--- src/rtl/vram_fetch_if.sv ---
// Bus bundle between the frame fetch engine, the video SRAM and the video buffer.
// The master side is the fetch engine; the slave side is the SRAM/buffer pair.
interface vram_fetch_if #(
    parameter int AWIDTH = 18,
    parameter int DWIDTH = 8
);
    logic [AWIDTH-1:0] MemAddr;
    logic              MemRd;
    logic [DWIDTH-1:0] MemData;
    logic [DWIDTH-1:0] ByteOut;
    logic              ByteValid;
    logic              BufAlmostFull;

    modport master (
        output MemAddr, MemRd, ByteOut, ByteValid,
        input  MemData, BufAlmostFull
    );

    modport slave (
        input  MemAddr, MemRd, ByteOut, ByteValid,
        output MemData, BufAlmostFull
    );
endinterface

--- src/rtl/vram_fetch.sv ---
// Frame fetch engine: streams one frame of packed pixel bytes from video SRAM
// in address order and hands them to the video buffer as a strobed byte stream.
//
// state | meaning
// ------+---------------------------------------------------------------
// IDLE  | waiting for FrameStart, no reads outstanding
// FETCH | issuing one read per cycle unless the buffer is almost full
// DRAIN | all reads of the frame issued, waiting for the last bytes
module vram_fetch #(
    parameter int AWIDTH     = 18,
    parameter int DWIDTH     = 8,
    parameter int BASE       = 0,
    parameter int FRAMEBYTES = 230400,
    parameter int MEMLAT     = 2
) (
    input  logic           Clk,
    input  logic           Reset,
    input  logic           FrameStart,
    output logic           Busy,
    output logic           Late,
    vram_fetch_if.master   bus
);
    typedef enum logic [1:0] {
        IDLE  = 2'd0,
        FETCH = 2'd1,
        DRAIN = 2'd2
    } state_t;

    // One extra bit so the counter can reach FRAMEBYTES = 2^AWIDTH.
    localparam int                CW       = AWIDTH + 1;
    localparam logic [CW-1:0]     LASTCNT  = CW'(FRAMEBYTES - 1);
    localparam logic [AWIDTH-1:0] BASEADDR = AWIDTH'(BASE);

    state_t            state;
    logic [CW-1:0]     issueCnt;
    // tokens[0] marks the read currently on the SRAM bus; each following bit
    // is one cycle older. tokens[MEMLAT] means MemData is valid this cycle.
    logic [MEMLAT:0]   tokens;
    logic              pipeEmpty;

    // Drain is complete once no read is anywhere between issue and delivery.
    always_comb begin
        pipeEmpty = (tokens == '0);
    end

    // Sequencer, read issue, token pipeline and byte delivery.
    always_ff @(posedge Clk) begin
        if (Reset) begin
            state         <= IDLE;
            issueCnt      <= '0;
            tokens        <= '0;
            bus.MemAddr   <= BASEADDR;
            bus.MemRd     <= 1'b0;
            bus.ByteOut   <= '0;
            bus.ByteValid <= 1'b0;
            Busy          <= 1'b0;
            Late          <= 1'b0;
        end else begin
            // Delivery happens regardless of state so restarts in DRAIN keep
            // the old frame's tail intact.
            bus.ByteValid <= tokens[MEMLAT];
            if (tokens[MEMLAT]) begin
                bus.ByteOut <= bus.MemData;
            end
            tokens    <= {tokens[MEMLAT-1:0], 1'b0};
            bus.MemRd <= 1'b0;

            case (state)
                IDLE: begin
                    if (FrameStart) begin
                        issueCnt    <= '0;
                        bus.MemAddr <= BASEADDR;
                        state       <= FETCH;
                        Busy        <= 1'b1;
                    end
                end
                FETCH: begin
                    if (FrameStart) begin
                        // Abort: drop everything in flight, restart the frame.
                        // The byte leaving the pipeline this edge still goes out.
                        Late        <= 1'b1;
                        tokens      <= '0;
                        issueCnt    <= '0;
                        bus.MemAddr <= BASEADDR;
                    end else if (!bus.BufAlmostFull) begin
                        bus.MemRd   <= 1'b1;
                        bus.MemAddr <= BASEADDR + issueCnt[AWIDTH-1:0];
                        tokens      <= {tokens[MEMLAT-1:0], 1'b1};
                        issueCnt    <= issueCnt + 1'b1;
                        if (issueCnt == LASTCNT) begin
                            state <= DRAIN;
                        end
                    end
                end
                DRAIN: begin
                    if (FrameStart) begin
                        issueCnt <= '0;
                        state    <= FETCH;
                    end else if (pipeEmpty) begin
                        state <= IDLE;
                        Busy  <= 1'b0;
                    end
                end
                default: begin
                    state <= IDLE;
                    Busy  <= 1'b0;
                end
            endcase
        end
    end
endmodule
--- src/flat_wrapper.sv ---
// flat-port wrapper written by rule: the top's interface ports become plain ports
module vram_fetch_flat 
#(
    parameter int AWIDTH     = 18,
    parameter int DWIDTH     = 8,
    parameter int BASE       = 0,
    parameter int FRAMEBYTES = 230400,
    parameter int MEMLAT     = 2
)
  (Clk, Reset, FrameStart, Busy, Late, bus_MemAddr, bus_MemRd, bus_ByteOut, bus_ByteValid, bus_MemData, bus_BufAlmostFull);
  vram_fetch_if #(.AWIDTH(AWIDTH), .DWIDTH(DWIDTH)) bus_i ();
  input  logic Clk;
  input  logic Reset;
  input  logic FrameStart;
  output logic Busy;
  output logic Late;
  output wire logic [$bits(bus_i.MemAddr)-1:0] bus_MemAddr;
  output wire logic [$bits(bus_i.MemRd)-1:0] bus_MemRd;
  output wire logic [$bits(bus_i.ByteOut)-1:0] bus_ByteOut;
  output wire logic [$bits(bus_i.ByteValid)-1:0] bus_ByteValid;
  input wire logic [$bits(bus_i.MemData)-1:0] bus_MemData;
  input wire logic [$bits(bus_i.BufAlmostFull)-1:0] bus_BufAlmostFull;
  assign bus_MemAddr = bus_i.MemAddr;
  assign bus_MemRd = bus_i.MemRd;
  assign bus_ByteOut = bus_i.ByteOut;
  assign bus_ByteValid = bus_i.ByteValid;
  assign bus_i.MemData = bus_MemData;
  assign bus_i.BufAlmostFull = bus_BufAlmostFull;
  vram_fetch #(.AWIDTH(AWIDTH), .DWIDTH(DWIDTH), .BASE(BASE), .FRAMEBYTES(FRAMEBYTES), .MEMLAT(MEMLAT)) u_core (.Clk(Clk), .Reset(Reset), .FrameStart(FrameStart), .Busy(Busy), .Late(Late), .bus(bus_i));
endmodule
--- config.mk ---
export PLATFORM = ihp-sg13g2
export DESIGN_NAME = vram_fetch_flat
export DESIGN_NICKNAME = d
export VERILOG_FILES = /design/src/rtl/vram_fetch_if.sv /design/src/rtl/vram_fetch.sv /design/src/flat_wrapper.sv
export SDC_FILE = /design/constraint.sdc
export NUM_CORES = 1
export LEC_CHECK = 0
export ABC_AREA = 1
export BUFFER_PORTS_ARGS = -buffer_cell sg13g2_buf_4
export CAP_MARGIN = 40
export CORE_UTILIZATION = 55
export DETAILED_ROUTE_END_ITERATION = 8
export PLACE_DENSITY = 0.8
export SLEW_MARGIN = 20
export SYNTH_ARGS = -nofsm -noshare
export SYNTH_HDL_FRONTEND = slang
export SYNTH_SLANG_ARGS = --single-unit
--- constraint.sdc ---
create_clock -name Clk -period 2.07 [get_ports Clk]
set_input_delay 0.1035 -clock Clk [delete_from_list [all_inputs] [get_ports Clk]]
set_output_delay 0.1035 -clock Clk [all_outputs]
set_load 0.02 [all_outputs]
Word level (Yosys, flattened, before mapping) --
Index checks and enable logic that the tools add are counted.
Operators by class: equal/unequal tests 12, multiplexer cells 23, reduce and logical (&&, ||, !) cells 11, add/subtract/negate cells 1, bitwise logic cells 1
Operator list (count):
- two-way mux 19 bit | 3
- two-way mux 18 bit | 3
- one-hot mux 19 bit (2 select lines) | 1
- one-hot mux 18 bit (2 select lines) | 1
- adder 19 x 1 -> 19 bit, second input constant | 1
- == test 19 x 18 -> 1 bit, second input constant | 1
- two-way mux 2 bit | 6
- inequality test 2 bit, second input constant | 4
- two-way mux 3 bit | 2
- inequality test 2 x 1 -> 1 bit, second input constant | 3
- one-hot mux 2 bit (3 select lines) | 1
- AND reduction 3 bit | 2
- two-way mux 1 bit | 5
- AND reduction 5 bit | 1
- AND reduction 4 bit | 1
- nonzero test 2 bit | 2
- logical NOT 3 bit | 1
- inequality test 3 x 2 -> 1 bit, second input constant | 1
- inequality test 3 bit, second input constant | 1
- one-hot mux 1 bit (3 select lines) | 1
- OR reduction 3 bit | 1
- == test 2 x 1 -> 1 bit, second input constant | 1
- == test 2 bit, second input constant | 1
- logical NOT 2 bit | 1
- 3 further kinds | 3
Word-level totals: bits in registers 54, output and inout bits 30, word-level logic and storage cells 58, input port bits 12

Longest topological paths before layout --
Gate-level depths: netlist of the first run.
depth in word-level cells 5, depth in mapped cells 13, mapped depth without buffers 13

Worst setup path after synthesis of the first run --
Ideal clock, no wire load.
path kind reg-to-reg, start point reg u_core.issueCnt[0], end point reg u_core.issueCnt[18], slack 0.834 ns, required time 1.950 ns, cell stages (with the launch flop) 10, arrival 1.116 ns, path buffers 0, path through dfrbpq_1 > nand2_2 > nor2_2 > nand3_1 > nor3_2 > nand4_1 > nor3_2 > nand2_1 > nand2b_1 > nor2b_2
Between the ends: word-level cells in the longest chain between the ends 4
Ends and longest elaborated chain:
- from (decl) | line vram_fetch.sv:35 | logic [CW-1:0] issueCnt;
- from (signal assigned) | line vram_fetch.sv:89 | issueCnt <= issueCnt + 1'b1;
- adder 19 x 1 -> 19 bit | line vram_fetch.sv:89
- two-way mux 19 bit | line vram_fetch.sv:85 | end else if (!bus.BufAlmostFull) begin
- two-way mux 19 bit | line vram_fetch.sv:78 | if (FrameStart) begin
- one-hot mux 19 bit (2 select lines) | line vram_fetch.sv:68 | case (state)
Every way passes these cells. The select of a mux whose other input is x is not followed. A chain may end at the register's enable or synchronous reset.

Worst setup path in the final report of the first run --
start point reg u_core.state[0], end point reg u_core.bus.MemAddr[13] (netlist name)
Between the ends: word-level cells in the longest chain between the ends 3, elaborated cells between the ends (all ways) 7, classes of those cells eq/ne: 3; mux: 1; reduce/logical: 3
Ends and longest elaborated chain:
- from (decl) | line vram_fetch.sv:34 | state_t state;
- from (signal assigned) | line vram_fetch.sv:49 | state <= IDLE;
- from (signal assigned) | line vram_fetch.sv:73 | state <= FETCH;
- from (signal assigned) | line vram_fetch.sv:91 | state <= DRAIN;
- == test 2 x 1 -> 1 bit or logical NOT 2 bit (tied branches) | line vram_fetch.sv:68
- inequality test 3 bit (no source line), or another cell as far along
- AND reduction 3 bit (no source line)
Several ways; a longest one is shown, not always the timed one.

==> summary.md, run 1 <==
| Metric | Value |
|---|---|
| Status | `finished clean` |
| HP Class | `primary input to flop` |
| Finished Layout Cells | `384` |
| Antenna diode count | `0` |
| Max Fclk | `roughly 620 MHz` |
| Tap Cells | `0` |
| HP Start | `bus_BufAlmostFull` |
| Ys Warns | `1` |
| Setup Skew | `0.00412 ns` |
| Period utilization | `78.1%` |
| Final hold vios | `0` |
| Chip Width | `125 µm` |
| Reg2reg end | `u_core.bus.MemAddr[13]` |
| Die height | `125 µm` |
| CTS resizes | `0` |
| MaxCap Viol Count | `0` |
| Post-CTS Setup Bufs | `0` |
| Slew Viols, Final | `0` |
| CTS clk-pin slew, worst paths | `0.05 ns` |
| Reg2reg start | `u_core.state[0]` |
| Pins over their fanout limit | `0` |
| Setup Viol. Count Final | `0` |
| Die area | `0.0156 mm²` |
| Largest family of logic cells by synthesized area | `simple AND/OR/NAND/NOR gates` |
| Layout cell share with drive strength beyond 1 | `16.7%` |
| Mapped cell area | `approximately 0.0044 mm²` |
| Port Buffer Count | `between 40 and 50` |
| Max H-tree Level | `3` |
| Root Driver | `buf_4` |
| Cell Pwr Density | `355 mW/mm²` |
| Detailed-route via count | `around 2000` |
| Via-per-instance ratio | `between 5 and 6` |
| Final-layout fill cell count | `396` |
| Area grow syn2layout | `25.5%` |
| GRT Residual Overflow | `0` |
| Placed insts | `approximately 370` |
| Sequence of cells on the critical path | `inv_1, nor2_2, inv_1, nor2_1, inv_1, nor2_1, or3_1, nand2_2, buf_1, buf_1, a22oi_1` |
| Setup crit end kind | `flop` |
| Slowest cell on crit path | `or3_1` |
| Hold_buf cts | `0` |
| Clk sinks | `53` |
| Num CTS Buffers | `9` |
| FP Rows | `23` |
| WHS | `~0.024 ns` |
| CP Class | `flop to flop` |
| Drt pass-1 iters | `4` |
| Number of global-route vias before repair | `2014` |
| CP max FO | `8` |
| Hold EP | `u_core.bus.MemRd` |
| Post-layout min period | `1.62 ns` |
| Final ANT Viol Nets | `0` |
| TNS Setup | `0 ns` |
| Post-synthesis mux area share | `0%` |
| RePlAce Congestion | `0.504` |
| Final nets | `~400` |
| Routed len/inst | `19.2 µm` |
| Ports | `42` |
| Max_slew headroom | `85.5%` |
| Hpwl dp | `~6 mm` |
| WP data required | `2.17 ns` |
| DRC viols | `0` |
| XOR/XNOR Fraction of Synth Area | `0%` |
| Worst path most repeated cell | `inv_1` |
| Final worst slack | `0.454 ns` |
| Register area share after synthesis | `58.6%` |
| Compound-Gate Fraction of Synth Area | `approximately an eighth` |
| Simple-gate share of the synthesized area | `between 20% and 30%` |
| Hold Path Depth | `2` |
| Syn_area_per_cell | `16.1 µm²` |
| Initial Util | `between 50% and 60%` |
| Yosys cell types | `26` |
| Static Leak | `between 150 and 200 nW` |
| Worst-skew pair later-pin latency | `about 0.23 ns` |
| R2r worst-path depth | `11` |
| DRT iter0 DRCs | `between 80 and 90` |
| Drt total wl | `7.38 mm` |
| Tightest Pin Transition | `0.364 ns` |
| Max IR drop VDD | `3.06 mV` |
| Worst EP arrival | `1.72 ns` |
| Max stage delay on crit path | `between 0.2 and 0.25 ns` |
| Pre-CTS setup slack | `0.486 ns` |
| Worst R2R Setup Slack | `0.45 ns` |
| RSZ-0062 raised after global routing | `false` |
| CTS tree | `built` |
| Initial antenna violation count | `0` |
| CORE AREA | `slightly below 0.008 mm²` |
| First-pass GRT wire length | `12.1 mm` |
| Largest net degree at the start of global routing | `9` |
| Critical Path Start Type | `flop` |
| Clk buf depth | `2` |
| Synthesis-stage register bit count | `53` |
| All-Layer GR Usage | `6.90%` |
| Cells after synthesis | `276` |
==> flip-flops by register name (all words and copies together), names as in the netlist <==
name,cells
u_core.Busy,1
u_core.Late,1
u_core.bus.ByteOut,8
u_core.bus.ByteValid,1
u_core.bus.MemAddr,18
u_core.bus.MemRd,1
u_core.issueCnt,19
u_core.state,2
u_core.tokens,2
==> worst max path at each step <==
stage | startpoint | to | cells after the start
3_3_place_gp | u_core.state[0] | u_core.bus.MemAddr[0] | 11
3_5_place_dp | u_core.state[0] | u_core.bus.MemAddr[5] | 11
2_1_floorplan | u_core.issueCnt[0] | u_core.issueCnt[18] | 9
6_report | u_core.state[0] | u_core.bus.MemAddr[13] | 11
4_1_cts | u_core.state[0] | u_core.bus.MemAddr[5] | 11
5_1_grt | u_core.state[0] | u_core.bus.MemAddr[5] | 11
==> placed cells by master, fill, tap and decap left out, drive strengths merged <==
| cell | count |
|---|---|
| o21ai | 16 |
| and2 | 2 |
| dfrbpq | 53 |
| inv | 56 |
| a221oi | 5 |
| and3 | 1 |
| a21oi | 15 |
| tiehi | 53 |
| nor2 | 29 |
| nor3 | 16 |
| buf | 62 |
| a22oi | 19 |
| nand4 | 2 |
| nand3 | 8 |
| nor4 | 2 |
| nor2b | 4 |
| or3 | 1 |
| nand2 | 37 |
| nand2b | 3 |
==> where the power goes <==
| group | internal, mW | switching (mW) |
|---|---|---|
| combinational | 0.0648 | 0.0976 |
| clock | 0.164 | 0.206 |
| sequential | 1.43 | 0.0138 |
==> kinds of logic (layout without fill, tap and decap cells) <==
| kind of cell | Yosys count | count (layout) |
|---|---|---|
| flip-flops | 53 | 53 |
| buffers and inverters | 62 | 118 |
| AND/OR/NAND/NOR | 105 | 105 |
| other | 1 | 53 |
| AO/OA/AOI/OAI | 55 | 55 |
==> synth_stat cells <==
master / count / area, µm²
a21oi_1: 15 / 136
a221oi_1: 5 / 72.6
a22oi_1: 19 / 206
and2_1: 2 / 18.1
and3_1: 1 / 12.7
buf_1: 7 / 50.8
buf_2: 1 / 9.07
buf_4: 1 / 14.5
dfrbpq_1: 53 / 2600
inv_1: 52 / 283
inv_4: 1 / 10.9
nand2_1: 32 / 232
nand2_2: 5 / 54.4
nand2b_1: 3 / 27.2
nand3_1: 8 / 72.6
nand4_1: 2 / 21.8
nor2_1: 24 / 174
nor2_2: 5 / 54.4
nor2b_1: 3 / 27.2
nor2b_2: 1 / 12.7
nor3_1: 14 / 127
nor3_2: 2 / 32.7
nor4_1: 2 / 21.8
o21ai_1: 16 / 145
or3_1: 1 / 12.7
tiehi: 1 / 7.26
==> layer usage <==
layer	wire [µm]	track usage (%)
Metal4	110	0
Metal2	4210	18.7
Metal5	0	0
Metal3	3060	10.1
==> cell type report <==
| cell class | count | area, µm² | area share, % |
|---|---|---|---|
| Multi-Input combinational cell | 160 | 1460 | 26.3 |
| Inverter | 53 | 294 | 5.28 |
| Timing Repair Buffer | 53 | 682 | 12.3 |
| Clock buffer | 9 | 131 | 2.35 |
| Sequential cell | 53 | 2600 | 46.6 |
| Clock inverter | 3 | 16.3 | 0.293 |
| Tie cell | 53 | 385 | 6.91 |
==> metrics by stage <==
| stage | instance area, µm² | total power [mW] | utilization (%) |
|---|---|---|---|
| after global routing | 5570 | 2.05 | 71.7 |
| after global placement | 5420 | 1.62 | 69.8 |
| final | 5570 | 1.98 | 71.7 |
| after detailed placement | 5420 | 1.62 | 69.8 |
| after CTS | 5570 | 1.99 | 71.7 |
| after floorplan | 4810 | 1.55 | - |
==> critical path: cells and delay by family (launching register included) <==
kind | cells | cell delay, ns
simple gates | 5 | 0.65
compound gates | 1 | 0.10
flops | 1 | 0.21
buf+inv | 5 | 0.54
(Power assumes the default switching activity.)
==> run 2, diff against run 1 <==
- clock period: 2.07 -> 1.6 ns (I/O delays scaled with it)
==> run 2 against run 1 <==
  * Wire length increased by 5.1%
  * Utilization increased by 1.5 points
  * Die area unchanged
  * Hold slack got worse by 0.016 ns
  * Final area increased by 2.1%
  * First-iteration DRC count increased by 57%
  * Clock skew increased by 0.0042 ns
  * Combinational power increased by 38%
  * Final cell count increased by 2.6%
  * Critical endpoint is now u_core.issueCnt[18]
  * Highest routed layer is now Metal5
==> summary.md, run 2 (same netlist as run 1, synthesis figures left out) <==
| Metric | Value |
|---|---|
| Status | `finished clean` |
| Cell Pwr Density | `455 mW/mm² (+28%)` |
| Max FFs per register | `19 (unchanged)` |
| Final Util | `73.2% (+1.5 points)` |
| DRC viols | `0 (unchanged)` |
| Worst EP arrival | `1.57 ns (-0.15 ns)` |
| Critical Path Start Type | `flop` |
| Hpwl dp | `6.05 mm (+0.89%)` |
| All-Layer GR Usage | `7.25% (+0.34 points)` |
| Multi-input logic area | `0.00146 mm² (unchanged)` |
| Setup Skew | `0.00832 ns (+0.00420 ns)` |
| Number of global-route vias before repair | `2085 (+3.5%)` |
| Reg2reg start | `u_core.issueCnt[0]` |
| Antenna diode count | `0 (unchanged)` |
| Hold Path Depth | `3 (+1)` |
| GRT Residual Overflow | `0 (unchanged)` |
| Max stage delay on crit path | `0.26 ns (+0.03 ns)` |
| R2r worst-path depth | `9 (-2)` |
| Clk sinks | `53 (unchanged)` |
| Initial Util | `57.1% (unchanged)` |
| Port Buffer Count | `41 (unchanged)` |
| Final nets | `405 (+2.5%)` |
| HP Start | `bus_MemData[4]` |
| Sequence of cells on the critical path | `nand2_2, nor2_2, nand3_1, nor3_2, nand4_1, nor3_2, nand2_1, nand2b_1, nor2b_2` |
| Die height | `125 µm (unchanged)` |
| DRT iter0 DRCs | `129 (+57%)` |
| Most common cell after layout, fill and taps aside | `inv_1` |
| Layout cell share with drive strength beyond 1 | `16.2% (-0.42 points)` |
| Chip Width | `125 µm (unchanged)` |
| Max H-tree Level | `3 (unchanged)` |
| Slew Viols, Final | `0 (unchanged)` |
| CTS tree | `built` |
| Reg2reg end | `u_core.issueCnt[18]` |
| Ports | `42 (unchanged)` |
| Most frequent cells in the layout | `inv_1, dfrbpq_1, tiehi` |
| Hold EP | `u_core.bus.ByteOut[4]` |
| Reg with most FFs | `u_core.issueCnt` |
| Slowest cell on crit path | `dfrbpq_1` |
| Worst R2R Setup Slack | `0.16 ns (-0.29 ns)` |
| Routed len/inst | `19.7 µm (+2.5%)` |
| CTS clk-pin slew, worst paths | `0.05 ns (about the same)` |
| Post-layout min period | `1.44 ns (-0.181 ns)` |
| Sequential cell area | `0.00260 mm² (unchanged)` |
| Pre-CTS setup slack | `0.173 ns (-0.313 ns)` |
| MaxCap Viol Count | `0 (unchanged)` |
| Max Fclk | `697 MHz (+13%)` |
| RSZ-0062 raised after global routing | `false` |
| Via-per-instance ratio | `5.28 (+1.8%)` |
| CP max FO | `7 (-1)` |
| CP Class | `flop to flop` |
| Setup crit end kind | `flop` |
| Max IR drop VDD | `9.50 mV (+210%)` |
| Final hold vios | `0 (unchanged)` |
| CP startpoint | `u_core.issueCnt[0]` |
| TNS Setup | `0 ns (unchanged)` |
| Grt Metal4 use | `0% (unchanged)` |
| Setup Viol. Count Final | `0 (unchanged)` |
| Tap Cells | `0 (unchanged)` |
| Largest net degree at the start of global routing | `9 (unchanged)` |
| Worst-skew pair later-pin latency | `0.24 ns (about the same)` |
| HP Class | `primary input to flop` |
| Area grow syn2layout | `28.2%` |
| Max_slew headroom | `86.6% (+1.1 points)` |
| Pins over their fanout limit | `0 (unchanged)` |
| Final ANT Viol Nets | `0 (unchanged)` |
| Clk buf depth | `2 (unchanged)` |
| Root Driver | `buf_4` |
| Die area | `0.0156 mm² (unchanged)` |
| Period utilization | `89.7% (+12 points)` |
| Metal3 GRT Util | `10.8% (+0.71 points)` |
| Final-layout fill cell count | `382 (-3.5%)` |
| RePlAce Congestion | `0.485 (-3.7%)` |
| FP Rows | `23 (unchanged)` |
| Initial antenna violation count | `0 (unchanged)` |
| Detailed-route via count | `2080 (+4.4%)` |
| Worst path most repeated cell | `nor3_2` |
| Most Crowded Layer GR | `Metal2` |
| Drt total wl | `7.76 mm (+5.1%)` |
| Largest registers | `u_core.issueCnt x19, u_core.bus.MemAddr x18, u_core.bus.ByteOut x8` |
| CTS resizes | `0 (unchanged)` |
| First-pass GRT wire length | `12.5 mm (+3.8%)` |
| Tightest Pin Transition | `0.335 ns (-0.0285 ns)` |
| Drt pass-1 iters | `4 (unchanged)` |
| Static Leak | `157 nW (-0.89%)` |
| WHS | `0.00876 ns (-0.0156 ns)` |
| Num CTS Buffers | `9 (unchanged)` |
| Routing usage on Metal2 | `19.3% (+0.64 points)` |
| Final worst slack | `0.165 ns (-0.289 ns)` |
| WP data required | `1.73 ns (-0.44 ns)` |
| CORE AREA | `0.00776 mm² (unchanged)` |
run 2: changes by cell type in the layout (fill, tap and decap cells not counted), sizes merged:
| cell | before | now |
|---|---|---|
| dlygate4sd3 | 0 | 5 |
| buf | 62 | 67 |
run 2: through the flow:
step           power (mW)  cells  cell area, µm²
2_1_floorplan        2.00    328            4810
3_3_place_gp         2.10    374            5430
3_5_place_dp         2.11    374            5430
4_1_cts              2.60    390            5650
5_1_grt              2.67    394            5680
6_report             2.59    394            5680
run 2: worst max path at each step:
stage	end	slack (ns)	cells after the start
2_1_floorplan	u_core.issueCnt[18]	0.36	9
3_3_place_gp	u_core.issueCnt[18]	0.23	9
3_5_place_dp	u_core.issueCnt[18]	0.17	9
4_1_cts	u_core.issueCnt[18]	0.15	9
5_1_grt	u_core.issueCnt[10]	0.04	13
6_report	u_core.issueCnt[18]	0.16	9
run 2: layout make-up:
cell class,instances,area share [%]
Clock inverter,3,0.287
Sequential cell,53,45.7
Multi-Input combinational cell,160,25.7
Inverter,53,5.17
Tie cell,53,6.77
Clock buffer,9,2.30
Timing Repair Buffer,63,14.1
run 2: timing repair:
item | CTS | global route
hold buffers | 4 | 1
setup endpoints to repair | 0 | 1
endpoints found under the hold margin | 4 | 1
setup buffers | 0 | 3
run 2: layer usage:
layer | share of wire, % | vias to the layer above | routed length [µm]
Metal1 | - | 1127 | -
Metal2 | 55 | 906 | 4230
Metal3 | 43 | 45 | 3330
Metal4 | 2.2 | 2 | 168
Metal5 | 0.32 | - | 25
run 2: power by group:
| group | internal, mW | switching (mW) | total (mW) |
|---|---|---|---|
| sequential | 1.85 | 0.0182 | 1.87 |
| combinational | 0.0918 | 0.131 | 0.223 |
| clock | 0.213 | 0.283 | 0.496 |
| total | 2.15 | 0.432 | 2.59 |
run 2: critical path, delay by kind of cell, from the launching register on:
kind,cells,cell delay [ns]
and+or+nand+nor,9,1.08
DFF,1,0.26
